Note: the PDK is modified. The flow below ran on IHP SG13G2 with a modified .lib file, in which the cells' delays, pin capacitances and power were randomly rescaled. The results are therefore not those of the original IHP SG13G2. The other PDK files (.lef, .gds, wire RC) are unchanged.

## src/rtl/usb_host_xact.sv

```systemverilog
// rtl/usb_host_xact.sv - USB full-speed host transaction initiator (SETUP/OUT/IN with handshake)
// Ports:
//   cmd_*              command request (type, addr, endp, toggle, len), accepted while cmd_ready
//   out_data/valid/ready  OUT/SETUP payload bytes from the caller
//   in_data/in_valid   received IN payload bytes, one-cycle strobes
//   res_valid/code/len one-cycle transaction result
//   tx_*               packet-layer transmit side (PID + byte stream, CRC16 added downstream)
//   rx_*               packet-layer receive side (PID + byte stream, CRC16 checked upstream)
module usb_host_xact #(
  parameter int TIMEOUT_CYCLES = 80,
  parameter int TURN_CYCLES    = 8,
  parameter int MAX_PKT        = 64
) (
  input  logic       clk,
  input  logic       rst,
  input  logic       cmd_valid,
  output logic       cmd_ready,
  input  logic [1:0] cmd_type,
  input  logic [6:0] cmd_addr,
  input  logic [3:0] cmd_endp,
  input  logic       cmd_toggle,
  input  logic [6:0] cmd_len,
  input  logic [7:0] out_data,
  input  logic       out_valid,
  output logic       out_ready,
  output logic [7:0] in_data,
  output logic       in_valid,
  output logic       res_valid,
  output logic [2:0] res_code,
  output logic [6:0] res_len,
  output logic [3:0] tx_pid,
  output logic [7:0] tx_data,
  output logic       tx_data_valid,
  output logic       tx_pkt_start,
  output logic       tx_pkt_end,
  input  logic       tx_ready,
  input  logic [3:0] rx_pid,
  input  logic       rx_pid_valid,
  input  logic [7:0] rx_data,
  input  logic       rx_data_valid,
  input  logic       rx_pkt_start,
  input  logic       rx_pkt_end,
  input  logic       rx_crc_err
);

  localparam logic [3:0] PID_OUT   = 4'b0001;
  localparam logic [3:0] PID_IN    = 4'b1001;
  localparam logic [3:0] PID_SETUP = 4'b1101;
  localparam logic [3:0] PID_DATA0 = 4'b0011;
  localparam logic [3:0] PID_DATA1 = 4'b1011;
  localparam logic [3:0] PID_ACK   = 4'b0010;
  localparam logic [3:0] PID_NAK   = 4'b1010;
  localparam logic [3:0] PID_STALL = 4'b1110;

  localparam logic [2:0] RC_ACK = 3'd0, RC_NAK = 3'd1, RC_STALL = 3'd2, RC_TIMEOUT = 3'd3;
  localparam logic [2:0] RC_CRC = 3'd4, RC_TOGGLE = 3'd5, RC_BABBLE = 3'd6, RC_PROTO = 3'd7;

  localparam logic [6:0]  MAX_LEN  = 7'(MAX_PKT);
  localparam logic [15:0] TO_LIM   = 16'(TIMEOUT_CYCLES);
  localparam logic [15:0] TURN_LIM = 16'(TURN_CYCLES - 1);

  typedef enum logic [3:0] {
    IDLE, TOK_START, TOK_B0, TOK_B1, TOK_END, DAT_START, DAT_BYTES, DAT_END,
    WAIT_RESP, RX_PKT, TURN, ACK_START, ACK_END, DONE
  } state_t;

  state_t      state_q, state_d;
  logic [6:0]  addr_q, addr_d;
  logic [3:0]  endp_q, endp_d;
  logic        toggle_q, toggle_d;
  logic        is_in_q, is_in_d;
  logic        is_setup_q, is_setup_d;
  logic [6:0]  len_q, len_d;
  logic [6:0]  cnt_q, cnt_d;
  logic [15:0] timer_q, timer_d;
  logic        babble_q, babble_d;
  logic [2:0]  code_q, code_d;
  logic [3:0]  rpid_q, rpid_d;
  logic [7:0]  txd_q, txd_d;
  logic        txv_q, txv_d;
  logic [7:0]  ind_q, ind_d;
  logic        inv_q, inv_d;

  // Remainder is sent MSB first on the wire, while the token byte is sent
  // LSB first, so the inverted remainder is bit-reversed into the field.
  function automatic logic [4:0] crc5_field(input logic [10:0] bits);
    logic [4:0] c;
    c = 5'h1f;
    for (int i = 0; i < 11; i++) begin
      if (c[4] ^ bits[i]) c = {c[3:0], 1'b0} ^ 5'b00101;
      else                c = {c[3:0], 1'b0};
    end
    return {~c[0], ~c[1], ~c[2], ~c[3], ~c[4]};
  endfunction

  logic [3:0] tok_pid, dat_pid, pid_now;
  logic [7:0] tok_b0, tok_b1;
  logic       data_pid;

  assign tok_pid  = is_in_q ? PID_IN : (is_setup_q ? PID_SETUP : PID_OUT);
  assign dat_pid  = (toggle_q && !is_setup_q) ? PID_DATA1 : PID_DATA0;
  assign tok_b0   = {endp_q[0], addr_q};
  assign tok_b1   = {crc5_field({endp_q, addr_q}), endp_q[3:1]};
  // PID may arrive in the same cycle as the first data byte or the end
  assign pid_now  = rx_pid_valid ? rx_pid : rpid_q;
  assign data_pid = is_in_q && (pid_now == PID_DATA0 || pid_now == PID_DATA1);

  assign in_data  = ind_q;
  assign in_valid = inv_q;

  always_comb begin
    state_d = state_q;  addr_d = addr_q;   endp_d = endp_q;     toggle_d = toggle_q;
    is_in_d = is_in_q;  is_setup_d = is_setup_q; len_d = len_q; cnt_d = cnt_q;
    timer_d = timer_q;  babble_d = babble_q; code_d = code_q;   rpid_d = rpid_q;
    txd_d = txd_q;      txv_d = txv_q;     ind_d = ind_q;       inv_d = 1'b0;
    cmd_ready = 1'b0;   out_ready = 1'b0;  res_valid = 1'b0;    res_code = 3'd0;
    res_len = 7'd0;     tx_pid = 4'd0;     tx_data = 8'd0;      tx_data_valid = 1'b0;
    tx_pkt_start = 1'b0; tx_pkt_end = 1'b0;

    case (state_q)
      IDLE: begin
        cmd_ready = 1'b1;
        if (cmd_valid) begin
          addr_d     = cmd_addr;
          endp_d     = cmd_endp;
          toggle_d   = cmd_toggle;
          is_in_d    = cmd_type[1];
          is_setup_d = (cmd_type == 2'd0);
          len_d      = (cmd_len > MAX_LEN) ? MAX_LEN : cmd_len;
          cnt_d      = 7'd0;
          babble_d   = 1'b0;
          code_d     = RC_ACK;
          rpid_d     = 4'd0;
          txv_d      = 1'b0;
          state_d    = TOK_START;
        end
      end
      TOK_START: begin
        tx_pkt_start = 1'b1;
        tx_pid       = tok_pid;
        state_d      = TOK_B0;
      end
      TOK_B0: begin
        tx_pid = tok_pid; tx_data = tok_b0; tx_data_valid = 1'b1;
        if (tx_ready) state_d = TOK_B1;
      end
      TOK_B1: begin
        tx_pid = tok_pid; tx_data = tok_b1; tx_data_valid = 1'b1;
        if (tx_ready) state_d = TOK_END;
      end
      TOK_END: begin
        tx_pid = tok_pid;
        if (tx_ready) begin
          tx_pkt_end = 1'b1;
          timer_d    = 16'd1;
          state_d    = is_in_q ? WAIT_RESP : DAT_START;
        end
      end
      DAT_START: begin
        tx_pkt_start = 1'b1;
        tx_pid       = dat_pid;
        state_d      = DAT_BYTES;
      end
      DAT_BYTES: begin
        tx_pid = dat_pid; tx_data = txd_q; tx_data_valid = txv_q;
        if (txv_q && tx_ready) txv_d = 1'b0;
        // Reload the holding byte in the same cycle the previous one drains
        if (cnt_q != len_q && out_valid && (!txv_q || tx_ready)) begin
          out_ready = 1'b1;
          txd_d     = out_data;
          txv_d     = 1'b1;
          cnt_d     = cnt_q + 7'd1;
        end else if (cnt_q == len_q && !txv_q) begin
          state_d = DAT_END;
        end
      end
      DAT_END: begin
        tx_pid = dat_pid;
        if (tx_ready) begin
          tx_pkt_end = 1'b1;
          timer_d    = 16'd1;
          state_d    = WAIT_RESP;
        end
      end
      WAIT_RESP: begin
        if (rx_pid_valid) rpid_d = rx_pid;
        if (rx_pkt_start) begin
          state_d = RX_PKT;
        end else if (timer_q == TO_LIM) begin
          code_d  = RC_TIMEOUT;
          state_d = DONE;
        end else begin
          timer_d = timer_q + 16'd1;
        end
      end
      RX_PKT: begin
        if (rx_pid_valid) rpid_d = rx_pid;
        if (rx_data_valid && data_pid) begin
          if (cnt_q != len_q) begin
            ind_d = rx_data;
            inv_d = 1'b1;
            cnt_d = cnt_q + 7'd1;
          end else begin
            babble_d = 1'b1;
          end
        end
        if (rx_pkt_end) begin
          state_d = DONE;
          if (data_pid) begin
            if (rx_crc_err) begin
              code_d = RC_CRC;
            end else begin
              state_d = TURN;
              timer_d = 16'd0;
              if (babble_d)                    code_d = RC_BABBLE;
              else if (pid_now[3] != toggle_q) code_d = RC_TOGGLE;
              else                             code_d = RC_ACK;
            end
          end else if (rx_crc_err)                  code_d = RC_PROTO;
          else if (pid_now == PID_ACK && !is_in_q)  code_d = RC_ACK;
          else if (pid_now == PID_NAK)              code_d = RC_NAK;
          else if (pid_now == PID_STALL)            code_d = RC_STALL;
          else                                      code_d = RC_PROTO;
        end
      end
      TURN: begin
        if (timer_q == TURN_LIM) state_d = ACK_START;
        else                     timer_d = timer_q + 16'd1;
      end
      ACK_START: begin
        tx_pkt_start = 1'b1;
        tx_pid       = PID_ACK;
        state_d      = ACK_END;
      end
      ACK_END: begin
        tx_pid = PID_ACK;
        if (tx_ready) begin
          tx_pkt_end = 1'b1;
          state_d    = DONE;
        end
      end
      DONE: begin
        res_valid = 1'b1;
        res_code  = code_q;
        res_len   = cnt_q;
        state_d   = IDLE;
      end
      default: state_d = IDLE;
    endcase
  end

  always_ff @(posedge clk or posedge rst) begin
    if (rst) begin
      state_q <= IDLE;  addr_q <= 7'd0;  endp_q <= 4'd0;   toggle_q <= 1'b0;
      is_in_q <= 1'b0;  is_setup_q <= 1'b0; len_q <= 7'd0; cnt_q <= 7'd0;
      timer_q <= 16'd0; babble_q <= 1'b0; code_q <= 3'd0;  rpid_q <= 4'd0;
      txd_q <= 8'd0;    txv_q <= 1'b0;   ind_q <= 8'd0;    inv_q <= 1'b0;
    end else begin
      state_q <= state_d; addr_q <= addr_d; endp_q <= endp_d; toggle_q <= toggle_d;
      is_in_q <= is_in_d; is_setup_q <= is_setup_d; len_q <= len_d; cnt_q <= cnt_d;
      timer_q <= timer_d; babble_q <= babble_d; code_q <= code_d; rpid_q <= rpid_d;
      txd_q <= txd_d;     txv_q <= txv_d;   ind_q <= ind_d;   inv_q <= inv_d;
    end
  end

endmodule

```

## config.mk

```make
export PLATFORM = ihp-sg13g2
export DESIGN_NAME = usb_host_xact
export DESIGN_NICKNAME = d
export VERILOG_FILES = /design/src/rtl/usb_host_xact.sv
export SDC_FILE = /design/constraint.sdc
export NUM_CORES = 1
export LEC_CHECK = 0
export BUFFER_PORTS_ARGS = -buffer_cell sg13g2_buf_2
export CORE_UTILIZATION = 63
export CTS_BUF_LIST = sg13g2_buf_8
export DETAILED_ROUTE_END_ITERATION = 16
export LIB_FILES = /design/modified/sg13g2_stdcell_typ_1p20V_25C.lib
export PLACE_DENSITY_LB_ADDON = 0.2
export SYNTH_ARGS = -nofsm -noshare
export SYNTH_HDL_FRONTEND = slang
export SYNTH_SLANG_ARGS = --single-unit
```

## constraint.sdc

```tcl
create_clock -name clk -period 5 [get_ports clk]
set_input_delay 0 -clock clk [delete_from_list [all_inputs] [get_ports clk]]
set_output_delay 0 -clock clk [all_outputs]
set_load 0.005 [all_outputs]
```

## ihp-sg13g2_excerpts/config.mk

```make
# Some lines of ihp-sg13g2/config.mk
# A value set with ?= is a default, which the design's own settings replace.
export DONT_USE_CELLS += \
sg13g2_lgcp_1 \
sg13g2_sighold \
sg13g2_slgcp_1 \
sg13g2_dfrbp_2
export IO_PLACER_V ?= Metal2
export IO_PLACER_H ?= Metal3
export MIN_ROUTING_LAYER    ?= Metal2
export MAX_ROUTING_LAYER    ?= Metal5
```

## ihp-sg13g2_excerpts/tech.lef

```lef
# Some lines of ihp-sg13g2/lef/sg13g2_tech.lef
LAYER Metal1
  TYPE ROUTING ;
  DIRECTION HORIZONTAL ;
  PITCH 0.42 ;
  WIDTH 0.16 ;
END Metal1
LAYER Metal2
  TYPE ROUTING ;
  DIRECTION VERTICAL ;
  PITCH 0.48 ;
  WIDTH 0.20 ;
END Metal2
LAYER Metal3
  TYPE ROUTING ;
  DIRECTION HORIZONTAL ;
  PITCH 0.42 ;
  WIDTH 0.20 ;
END Metal3
LAYER Metal4
  TYPE ROUTING ;
  DIRECTION VERTICAL ;
  PITCH 0.48 ;
  WIDTH 0.20 ;
END Metal4
LAYER Metal5
  TYPE ROUTING ;
  DIRECTION HORIZONTAL ;
  PITCH 0.42 ;
  WIDTH 0.20 ;
END Metal5
# Some lines of ihp-sg13g2/lef/sg13g2_stdcell.lef
SITE CoreSite
  CLASS CORE ;
  SIZE 0.48 BY 3.78 ;
END CoreSite
```

## ihp-sg13g2_excerpts/setRC.tcl

```tcl
# Some lines of ihp-sg13g2/setRC.tcl
# Resistance in kohm and capacitance in pF, per um of wire. Final timing uses extracted values instead.
set_layer_rc -layer Metal2 -resistance 2.53519E-03 -capacitance 1.69121E-04
set_layer_rc -layer Metal3 -resistance 1.54329E-03 -capacitance 1.82832E-04
set_layer_rc -layer Metal4 -resistance 6.31424E-04 -capacitance 1.66454E-04
set_layer_rc -layer Metal5 -resistance 6.84051E-04 -capacitance 8.57431E-05
set_wire_rc -signal -resistance 2.07259E-03 -capacitance 1.73072E-04
set_wire_rc -clock -resistance 2.48603E-03 -capacitance 1.44812E-04
```

## ihp-sg13g2_excerpts/modified/cells.lib

```liberty
/* Modified .lib (not the original IHP SG13G2 values) */
/* Excerpt of the modified library that the flow read. Cells: for some kinds of gate, the type with
   the most total area after synthesis of run 1. Some cells of the worst setup path after layout of
   run 1 are included. Delay tables are given for some arcs of that path, cut to the rows and
   columns near its slews and loads. Of an arc's conditions, only those that set its delay on the
   path are kept. Further tables are examples, with their first few index points only. Everything
   else is left out. */
/* /design/modified/sg13g2_stdcell_typ_1p20V_25C.lib (modified) */
library (sg13g2_stdcell_typ_1p20V_25C) {
  delay_model : table_lookup;
  capacitive_load_unit (1,pf);
  leakage_power_unit : "1pW";
  time_unit : "1ns";
  voltage_unit : "1V";
  nom_voltage : 1.2;
  power_lut_template (POWER_7x7ds1) {
    variable_1 : input_transition_time;
    variable_2 : total_output_net_capacitance;
  }
  lu_table_template (TIMING_DELAY_7x7ds1) {
    variable_1 : input_net_transition;
    variable_2 : total_output_net_capacitance;
  }
  power_lut_template (passive_POWER_7x1ds1) {
    variable_1 : input_transition_time;
  }
  cell (sg13g2_a21oi_1) {
    area : 9.072;
    cell_leakage_power : 89.2921;
    pin (Y) {
      direction : "output";
      function : "!((A1*A2)+B1)";
      timing () {
        related_pin : "A1";
        timing_sense : negative_unate;
        timing_type : combinational;
        cell_rise (TIMING_DELAY_7x7ds1) {
          index_1 ("0.0186, 0.0966, 0.174");
          index_2 ("0.001, 0.0234");
          values ( \
            "0.0375282, 0.142962", \
            "0.0581182, 0.16893", \
            "0.0693893, 0.190762" \
          );
        }
      }
    }
    pin (A1) {
      direction : "input";
      capacitance : 0.00198919;
    }
    pin (A2) {
      direction : "input";
      capacitance : 0.00201266;
    }
    pin (B1) {
      direction : "input";
      capacitance : 0.00189967;
    }
  }
  cell (sg13g2_and2_1) {
    area : 9.072;
    cell_leakage_power : 132.106;
    pin (X) {
      direction : "output";
      function : "(A*B)";
      timing () {
        related_pin : "B";
        timing_sense : positive_unate;
        timing_type : combinational;
        cell_rise (TIMING_DELAY_7x7ds1) {
          index_1 ("0.174, 0.3294, 0.6408");
          index_2 ("0.0234, 0.039");
          values ( \
            "0.205311, 0.251637", \
            "0.240215, 0.286458", \
            "0.292545, 0.338293" \
          );
        }
      }
    }
    pin (A) {
      direction : "input";
      capacitance : 0.00244086;
    }
    pin (B) {
      direction : "input";
      capacitance : 0.00243468;
    }
  }
  cell (sg13g2_buf_1) {
    area : 7.2576;
    pin (X) {
      direction : "output";
      function : "A";
      timing () {
        related_pin : "A";
        timing_sense : positive_unate;
        timing_type : combinational;
        cell_rise (TIMING_DELAY_7x7ds1) {
          index_1 ("0.0966, 0.174, 0.3294");
          index_2 ("0.001, 0.0234, 0.039");
          values ( \
            "0.104548, 0.188027, 0.243023", \
            "0.130773, 0.215182, 0.270072", \
            "0.167464, 0.255407, 0.310194" \
          );
        }
        cell_fall (TIMING_DELAY_7x7ds1) {
          index_1 ("0.0186, 0.0966, 0.174, 0.3294");
          index_2 ("0.001, 0.0234, 0.039");
          values ( \
            "0.0663999, 0.135943, 0.179895", \
            "0.107706, 0.179091, 0.223127", \
            "0.13283, 0.205965, 0.250138", \
            "0.167234, 0.245182, 0.289236" \
          );
        }
      }
    }
    pin (A) {
      direction : "input";
      capacitance : 0.0014712;
    }
  }
  cell (sg13g2_buf_8) {
    area : 23.5872;
    cell_leakage_power : 588.787;
    pin (X) {
      direction : "output";
      function : "A";
    }
    pin (A) {
      direction : "input";
      capacitance : 0.00556776;
    }
  }
  cell (sg13g2_dfrbpq_1) {
    area : 48.9888;
    cell_leakage_power : 433.939;
    pin (Q) {
      direction : "output";
      function : "IQ";
      timing () {
        related_pin : "CLK";
        timing_sense : non_unate;
        timing_type : rising_edge;
        cell_fall (TIMING_DELAY_7x7ds1) {
          index_1 ("0.0186, 0.0966, 0.174");
          index_2 ("0.001, 0.0234");
          values ( \
            "0.121885, 0.165203", \
            "0.151596, 0.195014", \
            "0.17157, 0.214965" \
          );
        }
      }
    }
    pin (CLK) {
      direction : "input";
      capacitance : 0.00240962;
      internal_power () {
        rise_power (passive_POWER_7x1ds1) {
          index_1 ("0.0186, 0.0966, 0.174");
          values ( \
            "0.00972118, 0.00938124, 0.00940447" \
          );
        }
      }
    }
    pin (D) {
      direction : "input";
      capacitance : 0.00123507;
    }
    pin (RESET_B) {
      direction : "input";
      capacitance : 0.00442539;
    }
    ff (IQ,IQN) {
      clear : "RESET_B'";
      clocked_on : "CLK";
      next_state : "D";
    }
  }
  cell (sg13g2_inv_1) {
    area : 5.4432;
    cell_leakage_power : 32.7617;
    pin (Y) {
      direction : "output";
      function : "!(A)";
      timing () {
        related_pin : "A";
        timing_sense : negative_unate;
        timing_type : combinational;
        cell_rise (TIMING_DELAY_7x7ds1) {
          index_1 ("0.0186, 0.0966, 0.174");
          index_2 ("0.001, 0.0234");
          values ( \
            "0.0287906, 0.118856", \
            "0.0557668, 0.178331", \
            "0.069243, 0.225442" \
          );
        }
      }
    }
    pin (A) {
      direction : "input";
      capacitance : 0.00223661;
    }
  }
  cell (sg13g2_mux2_1) {
    area : 18.144;
    cell_leakage_power : 147.803;
    pin (X) {
      direction : "output";
      function : "(!S*A0)+(S*A1)";
      timing () {
        related_pin : "S";
        timing_sense : negative_unate;
        timing_type : combinational;
        when : "(A0 * !A1)";
        cell_fall (TIMING_DELAY_7x7ds1) {
          index_1 ("0.174, 0.3294, 0.6408");
          index_2 ("0.001, 0.0234");
          values ( \
            "0.175872, 0.235829", \
            "0.203642, 0.263684", \
            "0.244259, 0.304324" \
          );
        }
      }
      internal_power () {
        related_pin : "S";
        rise_power (POWER_7x7ds1) {
          index_1 ("0.0186, 0.0966, 0.174");
          index_2 ("0.001, 0.0234, 0.039");
          values ( \
            "0.0084414, 0.00879535, 0.00882093", \
            "0.00835645, 0.00869246, 0.00874677", \
            "0.00832743, 0.0085976, 0.00865489" \
          );
        }
      }
    }
    pin (A0) {
      direction : "input";
      capacitance : 0.00205761;
    }
    pin (A1) {
      direction : "input";
      capacitance : 0.00213461;
    }
    pin (S) {
      direction : "input";
      capacitance : 0.00373723;
    }
  }
  cell (sg13g2_nand2_1) {
    area : 7.2576;
    cell_leakage_power : 56.0595;
    pin (Y) {
      direction : "output";
      function : "!(A*B)";
      timing () {
        related_pin : "A";
        timing_sense : negative_unate;
        timing_type : combinational;
        cell_rise (TIMING_DELAY_7x7ds1) {
          index_1 ("0.0186, 0.0966");
          index_2 ("0.001, 0.0234");
          values ( \
            "0.0195375, 0.0746999", \
            "0.0375868, 0.111381" \
          );
        }
      }
    }
    pin (A) {
      direction : "input";
      capacitance : 0.00196243;
    }
    pin (B) {
      direction : "input";
      capacitance : 0.00202512;
    }
  }
  cell (sg13g2_nor2_1) {
    area : 7.2576;
    cell_leakage_power : 70.485;
    pin (Y) {
      direction : "output";
      function : "!(A+B)";
    }
    pin (A) {
      direction : "input";
      capacitance : 0.00246295;
    }
    pin (B) {
      direction : "input";
      capacitance : 0.00236444;
    }
  }
  cell (sg13g2_nor4_2) {
    area : 21.7728;
    pin (Y) {
      direction : "output";
      function : "!(A+B+C+D)";
      timing () {
        related_pin : "C";
        timing_sense : negative_unate;
        timing_type : combinational;
        cell_rise (TIMING_DELAY_7x7ds1) {
          index_1 ("0.0186, 0.0966, 0.174");
          index_2 ("0.001, 0.0468, 0.078");
          values ( \
            "0.101553, 0.406822, 0.611552", \
            "0.127833, 0.435818, 0.641168", \
            "0.145499, 0.462778, 0.668393" \
          );
        }
      }
    }
    pin (A) {
      direction : "input";
      capacitance : 0.00466469;
    }
    pin (B) {
      direction : "input";
      capacitance : 0.0046309;
    }
    pin (C) {
      direction : "input";
      capacitance : 0.00459437;
    }
    pin (D) {
      direction : "input";
      capacitance : 0.00448252;
    }
  }
  cell (sg13g2_o21ai_1) {
    area : 9.072;
    cell_leakage_power : 72.1848;
    pin (Y) {
      direction : "output";
      function : "!((A1+A2)*B1)";
      timing () {
        related_pin : "A1";
        timing_sense : negative_unate;
        timing_type : combinational;
        cell_rise (TIMING_DELAY_7x7ds1) {
          index_1 ("0.0186, 0.0966, 0.174");
          index_2 ("0.001, 0.0234");
          values ( \
            "0.0507995, 0.169957", \
            "0.0724647, 0.194584", \
            "0.0865518, 0.215661" \
          );
        }
      }
      internal_power () {
        related_pin : "B1";
        rise_power (POWER_7x7ds1) {
          index_1 ("0.0186, 0.0966");
          index_2 ("0.001, 0.0234, 0.039");
          values ( \
            "0.000897593, 0.00116979, 0.00116575", \
            "0.000816306, 0.00104469, 0.00106534" \
          );
        }
      }
    }
    pin (A1) {
      direction : "input";
      capacitance : 0.00289953;
    }
    pin (A2) {
      direction : "input";
      capacitance : 0.00287292;
    }
    pin (B1) {
      direction : "input";
      capacitance : 0.00276028;
    }
  }
  cell (sg13g2_or4_1) {
    area : 14.5152;
    cell_leakage_power : 75.7065;
    pin (X) {
      direction : "output";
      function : "(A+B+C+D)";
      timing () {
        related_pin : "A";
        timing_sense : positive_unate;
        timing_type : combinational;
        cell_rise (TIMING_DELAY_7x7ds1) {
          index_1 ("0.0186, 0.0966");
          index_2 ("0.001, 0.0234");
          values ( \
            "0.062146, 0.126216", \
            "0.10178, 0.165709" \
          );
        }
      }
    }
    pin (A) {
      direction : "input";
      capacitance : 0.0020444;
    }
    pin (B) {
      direction : "input";
      capacitance : 0.00197275;
    }
    pin (C) {
      direction : "input";
      capacitance : 0.00194687;
    }
    pin (D) {
      direction : "input";
      capacitance : 0.00188201;
    }
  }
  cell (sg13g2_xnor2_1) {
    area : 14.5152;
    cell_leakage_power : 103.227;
    pin (Y) {
      direction : "output";
      function : "!(A^B)";
      timing () {
        related_pin : "A";
        timing_sense : non_unate;
        timing_type : combinational;
        cell_rise (TIMING_DELAY_7x7ds1) {
          index_1 ("0.0186, 0.0966");
          index_2 ("0.001, 0.0234, 0.039");
          values ( \
            "0.0511323, 0.17523, 0.259766", \
            "0.0770215, 0.205468, 0.290346" \
          );
        }
      }
    }
    pin (A) {
      direction : "input";
      capacitance : 0.00466609;
    }
    pin (B) {
      direction : "input";
      capacitance : 0.0042233;
    }
  }
}
```

The following results are with the modified .lib, not the original.
* After elaboration in Yosys (flattened, before gate mapping)
Index checks and enable logic that the tools add are counted.
** Word-level totals
- Flip-flop bits (word level) :: 74
- Input port bits :: 51
- Output and inout bits :: 37
- Logic and storage cells :: 211
** Operators by class
- $add $sub $neg :: 2
- Magnitude comparators :: 1
- Eq/ne operators :: 45
- Muxes and demuxes :: 83
- Bitwise gates (word level) :: 25
- Reductions and logical operators :: 39
** Operators with widths (number)
- 16-bit two-way mux :: 7
- 3-bit two-way mux :: 26
- 4-bit two-way mux :: 18
- 16-bit case mux with 4 select lines :: 1
- 4-bit case mux with 13 select lines :: 1
- 7-bit two-way mux :: 6
- 2-bit != test (second input constant) :: 19
- 4-bit == test (second input constant) :: 9
- 8-bit case mux with 3 select lines :: 1
- 7-bit case mux with 3 select lines :: 1
- 2-bit NOT :: 10
- 16-bit by 1-bit adder with 16-bit output (second input constant) :: 1
- 16-bit by 3-bit == test with 1-bit output (second input constant) :: 1
- 16-bit by 7-bit == test with 1-bit output (second input constant) :: 1
- 4-bit by 2-bit == test with 1-bit output (second input constant) :: 4
- 4-bit by 3-bit == test with 1-bit output (second input constant) :: 4
- 1-bit two-way mux :: 16
- 4-bit case mux with 3 select lines :: 1
- 11-bit AND reduction :: 1
- 5-bit AND reduction :: 2
- 3-bit case mux with 3 select lines :: 1
- 3-bit OR reduction :: 3
- 1-bit logical AND :: 8
- 4-bit case mux with 2 select lines :: 1
- 24 further kinds :: 52

* Depth between registers and ports, before layout
Gate-level depths: netlist of run 1.
- Word-level depth :: 23
- Depth in mapped cells :: 10
- Gate-level depth less buffers :: 6

* Worst setup path after synthesis of run 1
OpenSTA, ideal clock, no wires.
- Path type :: reg2reg
- Start :: register state_q[0]
- End :: register addr_q[6]
- Setup time :: 0.095 ns
- Arrival :: 1.045 ns
- Required time :: 4.905 ns
- Setup slack :: 3.859 ns
- Stages on the path, launching flop included :: 8
- Buffers on the path :: 4
- Clock period less this slack :: 1.141 ns
- Cell sequence :: dfrbpq_1 > buf_8 > buf_16 > nor4_2 > and2_1 > buf_8 > buf_16 > mux2_1
** On the way
- Word-level cells in the longest chain between the ends :: 2
** Ends and longest elaborated chain
- start, declared :: RTL line 67 : state_t state_q, state_d;
- start signal, assigned :: RTL line 259 : state_q <= state_d; addr_q <= addr_d; endp_q <= endp_d; toggle_q <= toggle_d;
- 4-bit zero test :: RTL line 120 : case (state_q)
- 2-bit AND reduction (no line)
- end signal, assigned :: RTL line 259
- end, declared :: RTL line 68 : logic [6:0] addr_q, addr_d;
Every way passes these cells.
A chain may end at the register's enable or synchronous reset.

* Worst setup path after layout of run 1
- Start :: register state_q[3]
- End :: register endp_q[0]
** On the way
- Word-level cells in the longest chain between the ends :: 2
** Ends and longest elaborated chain
- 4-bit zero test :: RTL line 120
- 2-bit AND reduction (no line)
- end signal, assigned :: RTL line 259
- end, declared :: RTL line 69 : logic [3:0] endp_q, endp_d;
Every way passes these cells.

* Use of the excerpt's cells after synthesis of run 1
** Instances and area
- dfrbpq_1 :: number 74, area 3625.2 um^2
- mux2_1 :: number 39, area 707.6 um^2
- o21ai_1 :: number 39, area 353.8 um^2
- nand2_1 :: number 48, area 348.4 um^2
- buf_8 :: number 14, area 330.2 um^2
- a21oi_1 :: number 31, area 281.2 um^2
- inv_1 :: number 51, area 277.6 um^2
- xnor2_1 :: number 19, area 275.8 um^2
- nor2_1 :: number 34, area 246.8 um^2
- buf_1 :: number 25, area 181.4 um^2
- and2_1 :: number 17, area 154.2 um^2
- or4_1 :: number 4, area 58.1 um^2
- nor4_2 :: number 2, area 43.5 um^2
- other types (22) :: number 181, area 2031.3 um^2
- all cells :: number 578, area 8915.1 um^2

* Cell delays on the worst setup path of the routed design of run 1
Loads are pin plus wire capacitance. Wire resistance can move a delay away from a plain table lookup.
** Start of the path
- Path type :: reg2reg
- Clock arrival at the launching flip-flop :: 0.2531 ns
** Arc by arc
- dfrbpq_1 :: pins CLK->Q, transitions rise->fall, wire delay to the input 0.0000 ns, slew at the input 0.0348 ns, load 0.0045 pF, arc delay 0.1349 ns, arrival at the output 0.3880 ns
- buf_1 :: pins A->X, transitions fall->fall, wire delay to the input 0.0000 ns, slew at the input 0.0188 ns, load 0.0277 pF, arc delay 0.1477 ns, arrival at the output 0.5358 ns
- buf_1 :: pins A->X, transitions fall->fall, wire delay to the input 0.0006 ns, slew at the input 0.1153 ns, load 0.0187 pF, arc delay 0.1704 ns, arrival at the output 0.7067 ns
- nor4_2 :: pins C->Y, transitions fall->rise, wire delay to the input 0.0001 ns, slew at the input 0.0849 ns, load 0.0256 pF, arc delay 0.2893 ns, arrival at the output 0.9961 ns
- and2_1 :: pins B->X, transitions rise->rise, wire delay to the input 0.0002 ns, slew at the input 0.2997 ns, load 0.0271 pF, arc delay 0.2444 ns, arrival at the output 1.2407 ns
- buf_1 :: pins A->X, transitions rise->rise, wire delay to the input 0.0000 ns, slew at the input 0.1267 ns, load 0.0363 pF, arc delay 0.2435 ns, arrival at the output 1.4842 ns
- buf_1 :: pins A->X, transitions rise->rise, wire delay to the input 0.0013 ns, slew at the input 0.1938 ns, load 0.0340 pF, arc delay 0.2573 ns, arrival at the output 1.7428 ns
- mux2_1 :: pins S->X, transitions rise->fall, wire delay to the input 0.0000 ns, slew at the input 0.1821 ns, load 0.0042 pF, arc delay 0.1857 ns, arrival at the output 1.9286 ns
** At the end point
- Arrival :: 1.9286 ns
- Required time :: 5.1627 ns
- Setup slack :: 3.2341 ns

The following results are with the modified .lib, not the original.
==> results of run 1 <==
[repair_timing]
action                                 in CTS  in global routing
hold buffers                               51                  0
gates resized for setup                     0                  0
endpoints found under the hold margin      46                  0
[worst max path at each step]
stage | from | to
6_report | state_q[3] | endp_q[0]
5_1_grt | state_q[3] | endp_q[0]
4_1_cts | state_q[3] | endp_q[0]
3_5_place_dp | state_q[3] | endp_q[0]
3_3_place_gp | state_q[3] | addr_q[4]
2_1_floorplan | rst | addr_q[0]
[kinds of logic (layout without fill, tap and decap cells)]
family | after synthesis | after routing | synth area share (%)
buffers and inverters | 112 | 254 | 12.2
and+or+nand+nor | 208 | 208 | 21.1
muxes | 39 | 39 | 7.94
AOI/OAI and AO/OA | 117 | 117 | 13.5
DFF | 74 | 74 | 40.7
xor gates and xnor gates | 28 | 28 | 4.56
[cell type report]
class / count / area [sq um] / share of cell area, %
repair buffers: 180 / 1930 / 18.4
multi-input cells: 392 / 4200 / 40.2
clock inverters: 6 / 32.7 / 0.312
clock buffers: 17 / 401 / 3.83
flip-flops and latches: 74 / 3630 / 34.6
inverters: 51 / 278 / 2.65
[power by group]
part           internal, uW  switching, uW
combinational           406            465
clock                   159            147
sequential              984            130
total                  1550            742
[flip-flops by register name (all words and copies together) (netlist names)]
signal	count
txv_q	1
code_q	3
cnt_q	7
len_q	7
is_setup_q	1
is_in_q	1
in_valid	1
timer_q	16
endp_q	4
txd_q	8
rpid_q	4
state_q	4
addr_q	7
toggle_q	1
babble_q	1
in_data	8
[worst min-delay path, stage by stage]
cell and delay, ns:
buf_2 0.11, a221oi_1 0.07, nand3b_1 0.08
[routing by layer]
metal   vias to the layer above  track usage (%)
Metal1                     2277                -
Metal2                     2081             30.4
Metal3                      191             14.2
Metal4                        7            0.155
Metal5                        -                0
[stage by stage]
step / hold slack (ns) / instances / instance area, sq um
floorplan: 0.0821 / 578 / 8920
CTS: 0.0252 / 720 / 10500
detailed placement: 0.162 / 646 / 9200
finish: 0.0421 / 720 / 10500
global placement: 0.164 / 646 / 9200
global route: 0.0369 / 720 / 10500
[cells in the final DEF (no fill, tap or decap), types with 8 or more instances in the layout]
| master | n |
|---|---|
| xnor2_1 | 19 |
| a21o_1 | 18 |
| o21ai_1 | 39 |
| nor3_1 | 9 |
| a21oi_1 | 31 |
| nor2b_1 | 9 |
| nand2_1 | 48 |
| nand3b_1 | 8 |
| and2_1 | 17 |
| xor2_1 | 9 |
| nor2_1 | 34 |
| nand4_1 | 11 |
| inv_1 | 57 |
| dlygate4sd3_1 | 51 |
| mux2_1 | 39 |
| nand2b_1 | 19 |
| a22oi_1 | 22 |
| buf_1 | 42 |
| nand3_1 | 23 |
| buf_2 | 87 |
| dfrbpq_1 | 74 |
| buf_8 | 17 |
==> impl_results.md, run 1 <==
* Final #Nets at 767
* Via count at 4556
* CTS Buf Count at 17
* WS Path Type: flip-flop to flip-flop
* Synth top area share at 40.7%
* Buf/Inv on CP at 4
* Fill count at 637
* Initial core utilization at 64.2%
* Final global-route overflow total at 0
* Core area at 0.0139 sq mm
* HP Start: cmd_valid
* Top sig layer: Metal5
* CP max stage cell: nor4_2
* Post CTS Setup Buffer Count at 0
* First-pass GRT wire length at 29300 um
* Worst slack at placement at 3.23 ns
* Tap Cells at 0
* # setup viols final at 0
* Die span in x at 154 um
* Pin count of the biggest net entering global routing at 17
* Die H at 154 um
* Global placer's final weighted congestion at 0.497
* Initial antenna violation count at 0
* # IOs at 88
* Number of global-route vias before repair at 4448
* Worst R2R Path Depth at 7
* Metal2 wire length at 10300 um
* Detail Placement HPWL at 13300 um
* Routed vias/inst at 6.33
* ANT cells at 0
* Hold Path Class: input port to flip-flop
* Clock Path Buffers at 2
* WL Metal4 at 1070 um
* Critical R2R Launch: state_q[3]
* Seq/Total Area, Yosys at 40.7%
* CTS root buffer: buf_8
* CP max FO at 8
* Worst-Margin Slew at 0.364 ns
* Count of state elements after synthesis at 74
* Minimum clock period at 1.77 ns
* Total negative slack at 0 ns
* 1st-pass router iterations at 5
* Share of post-route cells with drive strength above 1 at 15.3%
* Max-slew headroom at 85.5%
* Worst setup margin at 3.23 ns
* Residual DRC at 0
* MaxCap Viol Count at 0
* Synthesized cell area at 0.00892 sq mm
* Synth area leaders: dfrbpq_1 41%, mux2_1 7.9%, o21ai_1 4.0%
* Pwr/cell area at 219 mW/mm^2
* Core Util, Final at 75.3%
* Total Power at 2290 uW
* CP Capture Type: flip-flop
* Syn Nets at 629
* Max-fanout violation count at 1
* Top Family by Delay on Critical Path: buffers and inverters
* Post-synthesis cell count at 578
* Unrepaired setup endpoints after global routing: no
* IR Drop Worst-Case VDD at 4.95 mV
* Metal3 wire length at 6830 um
* Instance count on the critical path at 7
* Fmax at 566 MHz
* Leakage at 0.195 uW
* Area Growth Syn to Fin at 17.4%
* Rows at 31
* Clock sinks at 74
* WHS Path Cells at 3
* CP most frequent cell: buf_1
* Slowest stage delay, CP at 0.29 ns
* Worst Hold Path EP: cnt_q[6]
* Critical path cell sequence: buf_1 > buf_1 > nor4_2 > and2_1 > buf_1 > buf_1 > mux2_1
* CTS tree: done
* Final Slew Violations at 0
* Final WL at 18200 um
* Die area at 0.0237 sq mm
* All-Layer GR Usage at 10.7%
* Run status: complete, but fails checks
* CP arrival at 1.93 ns
* Startpoint Class: flip-flop
* H-Tree Depth at 4
* Clock Skews at 0.00575 ns
* Later-pin clock latency in the skew report at 0.26 ns
* Most used DFF post-synth: dfrbpq_1
* Buffers added on ports at 87
* List of most frequent post-synthesis cells: 74 x dfrbpq_1, 51 x inv_1, 48 x nand2_1
* Drt wl/cell at 25.3 um
* Clk slew on worst S/H paths at 0.04 ns
* Avg Cell Area, Syn at 15.4 sq um
* Post-route ant nets at 0
* Final hold violation count at 0
* Register-to-register setup slack at 3.23 ns
* Reg-to-Reg End: endp_q[0]
* Largest area contributor in the netlist: dfrbpq_1
* Most frequent cell after synthesis: dfrbpq_1
* Starting DRC count in detailed routing at 416
* Fin crit share at 35.3%
* Data required, critical path at 5.16 ns
* Failing checks: fanout limit
* Synth warn at 1
* Library cells used by synthesis at 35
(Power assumes the default switching activity.)
==> run 2: changes to the inputs <==
--- a/config.mk
+++ b/config.mk
@@ -6,7 +6,7 @@
 export NUM_CORES = 1
 export LEC_CHECK = 0
 export BUFFER_PORTS_ARGS = -buffer_cell sg13g2_buf_2
-export CORE_UTILIZATION = 63
+export CORE_UTILIZATION = 59
 export CTS_BUF_LIST = sg13g2_buf_8
 export DETAILED_ROUTE_END_ITERATION = 16
 export LIB_FILES = /design/modified/sg13g2_stdcell_typ_1p20V_25C.lib
==> constraint.sdc (replaced) <==
create_clock -name clk -period 1.75 [get_ports clk]
set_input_delay 0 -clock clk [delete_from_list [all_inputs] [get_ports clk]]
set_output_delay 0 -clock clk [all_outputs]
set_load 0.005 [all_outputs]
The following results are with the modified .lib, not the original.
==> impl_results.md, run 2 (synthesized netlist as in run 1, its figures left out) <==
* Run status: complete, but fails checks
* Failing checks: fanout limit
* Core Util, Final at 71.0%
* Max-fanout violation count at 1
* Worst Hold Path EP: code_q[1]
* Buf/Inv on CP at 3
* Clock Path Buffers at 2
* Clock Skews at 0.00443 ns
* Instance count on the critical path at 7
* CP Capture Type: flip-flop
* Final #Nets at 772
* Via count at 4547
* Die H at 158 um
* Total Power at 6570 uW
* Post-route ant nets at 0
* Top Family by Delay on Critical Path: buffers and inverters
* Leakage at 0.227 uW
* First-pass GRT wire length at 29100 um
* Pin count of the biggest net entering global routing at 17
* Critical R2R Launch: state_q[0]
* Slowest stage delay, CP at 0.47 ns
* Unrepaired setup endpoints after global routing: no
* Residual DRC at 0
* Die area at 0.0249 sq mm
* Fmax at 607 MHz
* HP Start: rx_crc_err
* Final WL at 18500 um
* Clock sinks at 74
* Final hold violation count at 0
* Area Growth Syn to Fin at 17.9%
* Reg-to-Reg End: is_setup_q
* Metal2 wire length at 10000 um
* Cell Count, Final, Fillers Out at 725
* Initial core utilization at 60.2%
* CP max FO at 8
* Global placer's final weighted congestion at 0.518
* Max-slew headroom at 85.6%
* CTS tree: done
* Die span in x at 158 um
* ANT cells at 0
* Worst R2R Path Depth at 7
* WL Metal4 at 948 um
* Clk slew on worst S/H paths at 0.04 ns
* Data required, critical path at 1.91 ns
* Number of global-route vias before repair at 4504
* WHS at 0.0228 ns
* Routed vias/inst at 6.27
* Minimum clock period at 1.65 ns
* Total negative slack at 0 ns
* Final global-route overflow total at 0
* 1st-pass router iterations at 5
* Detail Placement HPWL at 13500 um
* # IOs at 88
* Metal3 wire length at 7460 um
* Most common cell after layout, fill and taps aside: buf_2
* Later-pin clock latency in the skew report at 0.25 ns
* Core area at 0.0148 sq mm
* Placed cell count at 651
* CTS Buf Count at 17
* Tap Cells at 0
* Top reg by flops: timer_q
* Final Slew Violations at 0
* Rows at 32
* Startpoint Class: flip-flop
* Share of post-route cells with drive strength above 1 at 15.7%
* CP max stage cell: dlygate4sd3_1
* Initial antenna violation count at 0
* Critical path cell sequence: buf_1 > nor4_2 > buf_2 > nand2_1 > or3_1 > dlygate4sd3_1 > o21ai_1
* Register-to-register setup slack at 0.10 ns
* Buffers added on ports at 87
* Max reg flops at 16
* WHS Path Cells at 3
* Fin crit share at 94.2%
* IR Drop Worst-Case VDD at 11.7 mV
* WS Path Type: flip-flop to flip-flop
* Starting DRC count in detailed routing at 309
* CTS root buffer: buf_8
* CP arrival at 1.81 ns
* MaxCap Viol Count at 0
* Worst-Margin Slew at 0.361 ns
* Drt wl/cell at 25.5 um
* H-Tree Depth at 4
* # setup viols final at 0
* Commonest cells after routing, fill and taps aside: 91 x buf_2, 74 x dfrbpq_1, 57 x inv_1, 51 x dlygate4sd3_1, 48 x nand2_1
* All-Layer GR Usage at 10.2%
* Hold Path Class: input port to flip-flop
* Pwr/cell area at 625 mW/mm^2
==> run 2: changes by cell type in the layout (fill, tap and decap cells not counted), sizes merged <==
cell / before / now
buf: 146 / 151
==> run 2: final cells by class <==
type	instances	area, sq um
fillers	696	4300
multi-input cells	392	4200
flip-flops and latches	74	3630
repair buffers	185	1970
clock buffers	17	401
inverters	51	278
clock inverters	6	32.7
==> run 2: worst max-delay path by stage <==
stage / startpoint / endpoint
global route: state_q[3] / is_setup_q
floorplan: rst / addr_q[0]
global placement: state_q[3] / timer_q[5]
CTS: state_q[0] / is_setup_q
finish: state_q[0] / is_setup_q
detailed placement: state_q[3] / timer_q[11]
==> run 2: metal layers <==
layer | part of all wire (%) | vias up | global-route usage [%]
Metal1 | - | 2291 | -
Metal2 | 54 | 2095 | 27.3
Metal3 | 40 | 159 | 14.6
Metal4 | 5.1 | 2 | 0.386
Metal5 | 0.11 | - | 0
==> run 2: power by group <==
group | switching (uW) | internal, uW | total [uW]
clock | 407 | 454 | 861
combinational | 1350 | 1170 | 2520
sequential | 376 | 2810 | 3190
total | 2140 | 4440 | 6570
==> run 2: tightest hold or removal path, stage by stage <==
cell and delay [ns]:
buf_2 0.11, or3_1 0.10, a22oi_1 0.04
==> run 2: stage by stage <==
step	area [sq um]	setup WS [ns]
2_1_floorplan	8920	0.0828
3_3_place_gp	9240	0.388
3_5_place_dp	9240	0.308
4_1_cts	10500	0.0985
5_1_grt	10500	0.0412
6_report	10500	0.102
==> run 2: timing repair <==
item,in CTS,in global routing
hold endpoints to repair,45,0
gates resized for setup,0,2
setup buffers,0,0
hold buffers,51,0
setup endpoints to repair,0,2
==> run 3: changes to the inputs <==
--- a/config.mk
+++ b/config.mk
@@ -5,8 +5,9 @@
 export SDC_FILE = /design/constraint.sdc
 export NUM_CORES = 1
 export LEC_CHECK = 0
+export ABC_AREA = 1
 export BUFFER_PORTS_ARGS = -buffer_cell sg13g2_buf_2
-export CORE_UTILIZATION = 59
+export CORE_UTILIZATION = 58
 export CTS_BUF_LIST = sg13g2_buf_8
 export DETAILED_ROUTE_END_ITERATION = 16
 export LIB_FILES = /design/modified/sg13g2_stdcell_typ_1p20V_25C.lib
The following results are with the modified .lib, not the original.
==> impl_results.md, run 3 <==
* Core area at 0.0139 sq mm
* MaxCap Viol Count at 0
* List of most frequent post-synthesis cells: 118 x nand2_1, 74 x dfrbpq_1, 58 x inv_1
* Global placer's final weighted congestion at 0.540
* Post-route ant nets at 0
* Clk slew on worst S/H paths at 0.04 ns
* Fill count at 634
* Drt wl/cell at 22.9 um
* Data required, critical path at 1.90 ns
* Library cells used by synthesis at 29
* Die span in x at 154 um
* Starting DRC count in detailed routing at 456
* 1st-pass router iterations at 4
* Final global-route overflow total at 0
* Most frequent cell after synthesis: nand2_1
* Buffers added on ports at 87
* Initial antenna violation count at 0
* Minimum clock period at 1.55 ns
* Grt Metal3 use at 14.2%
* CTS tree: done
* Leakage at 0.215 uW
* Fin crit share at 88.9%
* Syn Nets at 617
* Die area at 0.0239 sq mm
* Clock sinks at 74
* Routed vias/inst at 5.78
* Most common cell after layout, fill and taps aside: nand2_1
* Synth top area share at 43.8%
* Max reg flops at 16
* Total negative slack at 0 ns
* CP Capture Type: flip-flop
* Seq/Total Area, Yosys at 43.8%
* Rows at 31
* Core Util, Final at 70.7%
* Clock Path Buffers at 2
* H-Tree Depth at 4
* CTS Buf Count at 17
* Metal4 Use GR at 0.153%
* Setup crit start: state_q[3]
* Pwr/cell area at 592 mW/mm^2
* Synth warn at 1
* Synth area leaders: dfrbpq_1 44%, nand2_1 10%, mux2_1 5.9%
* Clock Skews at 0.00337 ns
* Max-fanout violation count at 1
* Share of post-route cells with drive strength above 1 at 19.7%
* Initial core utilization at 59.4%
* Metal2 Use GR at 25.3%
* Later-pin clock latency in the skew report at 0.26 ns
* Via count at 4112
* CP max FO at 7
* Most used DFF post-synth: dfrbpq_1
* Count of state elements after synthesis at 74
* Post-synthesis cell count at 566
* Commonest cells after routing, fill and taps aside: 117 x nand2_1, 90 x buf_2, 74 x dfrbpq_1, 64 x inv_1, 57 x nor2_1
* Worst setup margin at 0.195 ns
* Startpoint Class: flip-flop
* WS Path Type: flip-flop to flip-flop
* Run status: complete, but fails checks
* Final Slew Violations at 0
* First-pass GRT wire length at 26600 um
* Die H at 154 um
* Top reg by flops: timer_q
* Detail Placement HPWL at 12500 um
* Critical R2R Launch: state_q[3]
* Synthesized cell area at 0.00828 sq mm
* IR Drop Worst-Case VDD at 13.5 mV
* Max-slew headroom at 85.8%
* Hold Path Class: input port to flip-flop
* Post CTS Setup Buffer Count at 0
* GRT busiest layer: Metal2
* # IOs at 88
* Pin count of the biggest net entering global routing at 17
* Worst slack at placement at 0.381 ns
* Failing checks: fanout limit
* Residual DRC at 0
* CP arrival at 1.71 ns
* Unrepaired setup endpoints after global routing: no
* Worst-Margin Slew at 0.356 ns
* Area Growth Syn to Fin at 19.0%
* HP Start: rx_crc_err
* Largest area contributor in the netlist: dfrbpq_1
* Final WL at 16300 um
* Final hold violation count at 0
* All-Layer GR Usage at 9.58%
* Tap Cells at 0
* CTS root buffer: buf_8
* # setup viols final at 0
* WHS at 0.0390 ns
* Fmax at 643 MHz
* Avg Cell Area, Syn at 14.6 sq um
* ANT cells at 0
* Final #Nets at 759
* Number of global-route vias before repair at 4191
[run 3: cell types whose count changed in the layout (fill, tap and decap cells not counted), moves of 8 or more]
cell,before,now
nand2_1,48,117
nor2_1,34,57
buf_1,43,21
a22oi_1,22,4
nand3_1,23,38
a21o_1,18,4
and2_1,17,3
mux2_1,39,27
dlygate4sd3_1,51,40
nand2_2,1,11
nand2b_1,19,11
[run 3: layout make-up]
class | instances | area (sq um) | share of cell area, %
Inverter | 69 | 439 | 4.45
Clock buffer | 17 | 401 | 4.07
Clock inverter | 6 | 32.7 | 0.331
Sequential cell | 74 | 3630 | 36.8
Timing Repair Buffer | 151 | 1620 | 16.5
Multi-Input combinational cell | 395 | 3740 | 37.9
[run 3: cell families after synthesis]
kind of cell,Yosys count,share of synthesized area (%)
xor gates and xnor gates,23,4.03
and+or+nand+nor,275,27.1
muxes,27,5.92
AOI/OAI and AO/OA,70,8.00
buffers and inverters,97,11.1
DFF,74,43.8
[run 3: stage by stage]
step           power [uW]  std cells  area [sq um]
2_1_floorplan        4490        566          8280
3_3_place_gp         4850        649          8770
3_5_place_dp         4940        649          8770
4_1_cts              5840        711          9840
5_1_grt              6270        712          9860
6_report             5840        712          9860
[run 3: layer usage]
metal / wire length [um] / vias up
Metal4: 475 / 0
Metal2: 8900 / 1868
Metal3: 6940 / 97
Metal5: 0 / -
Metal1: - / 2147
[run 3: path summary, 6_finish.rpt]
path | cells after the start | slack, ns | to
max reg2reg | 8 | 0.20 | is_setup_q
max | 8 | 0.20 | is_setup_q
min in group asynchronous | 3 | 0.47 | in_data[1]
min reg2reg | 2 | 0.22 | rpid_q[1]
min | 5 | 0.04 | code_q[1]
max in group asynchronous | 6 | 0.46 | endp_q[3]
[run 3: repair_timing]
| item | 4_1_cts | 5_1_grt |
|---|---|---|
| gates resized for setup | 0 | 1 |
| hold buffers | 39 | 1 |
| setup endpoints to repair | 0 | 1 |
| hold endpoints to repair | 38 | 1 |
[run 3: report_power, final]
part	internal (uW)	switching (uW)
registers	2760	273
logic	817	1130
clock network	454	398
[run 3: critical path: stages (launching register included)]
cell and delay (ns):
dfrbpq_1 0.18, nor2_1 0.13, inv_2 0.09, nor2_1 0.19, nand2_2 0.17, nor2_1 0.11, nand2b_1 0.07, dlygate4sd3_1 0.49
o21ai_1 0.03
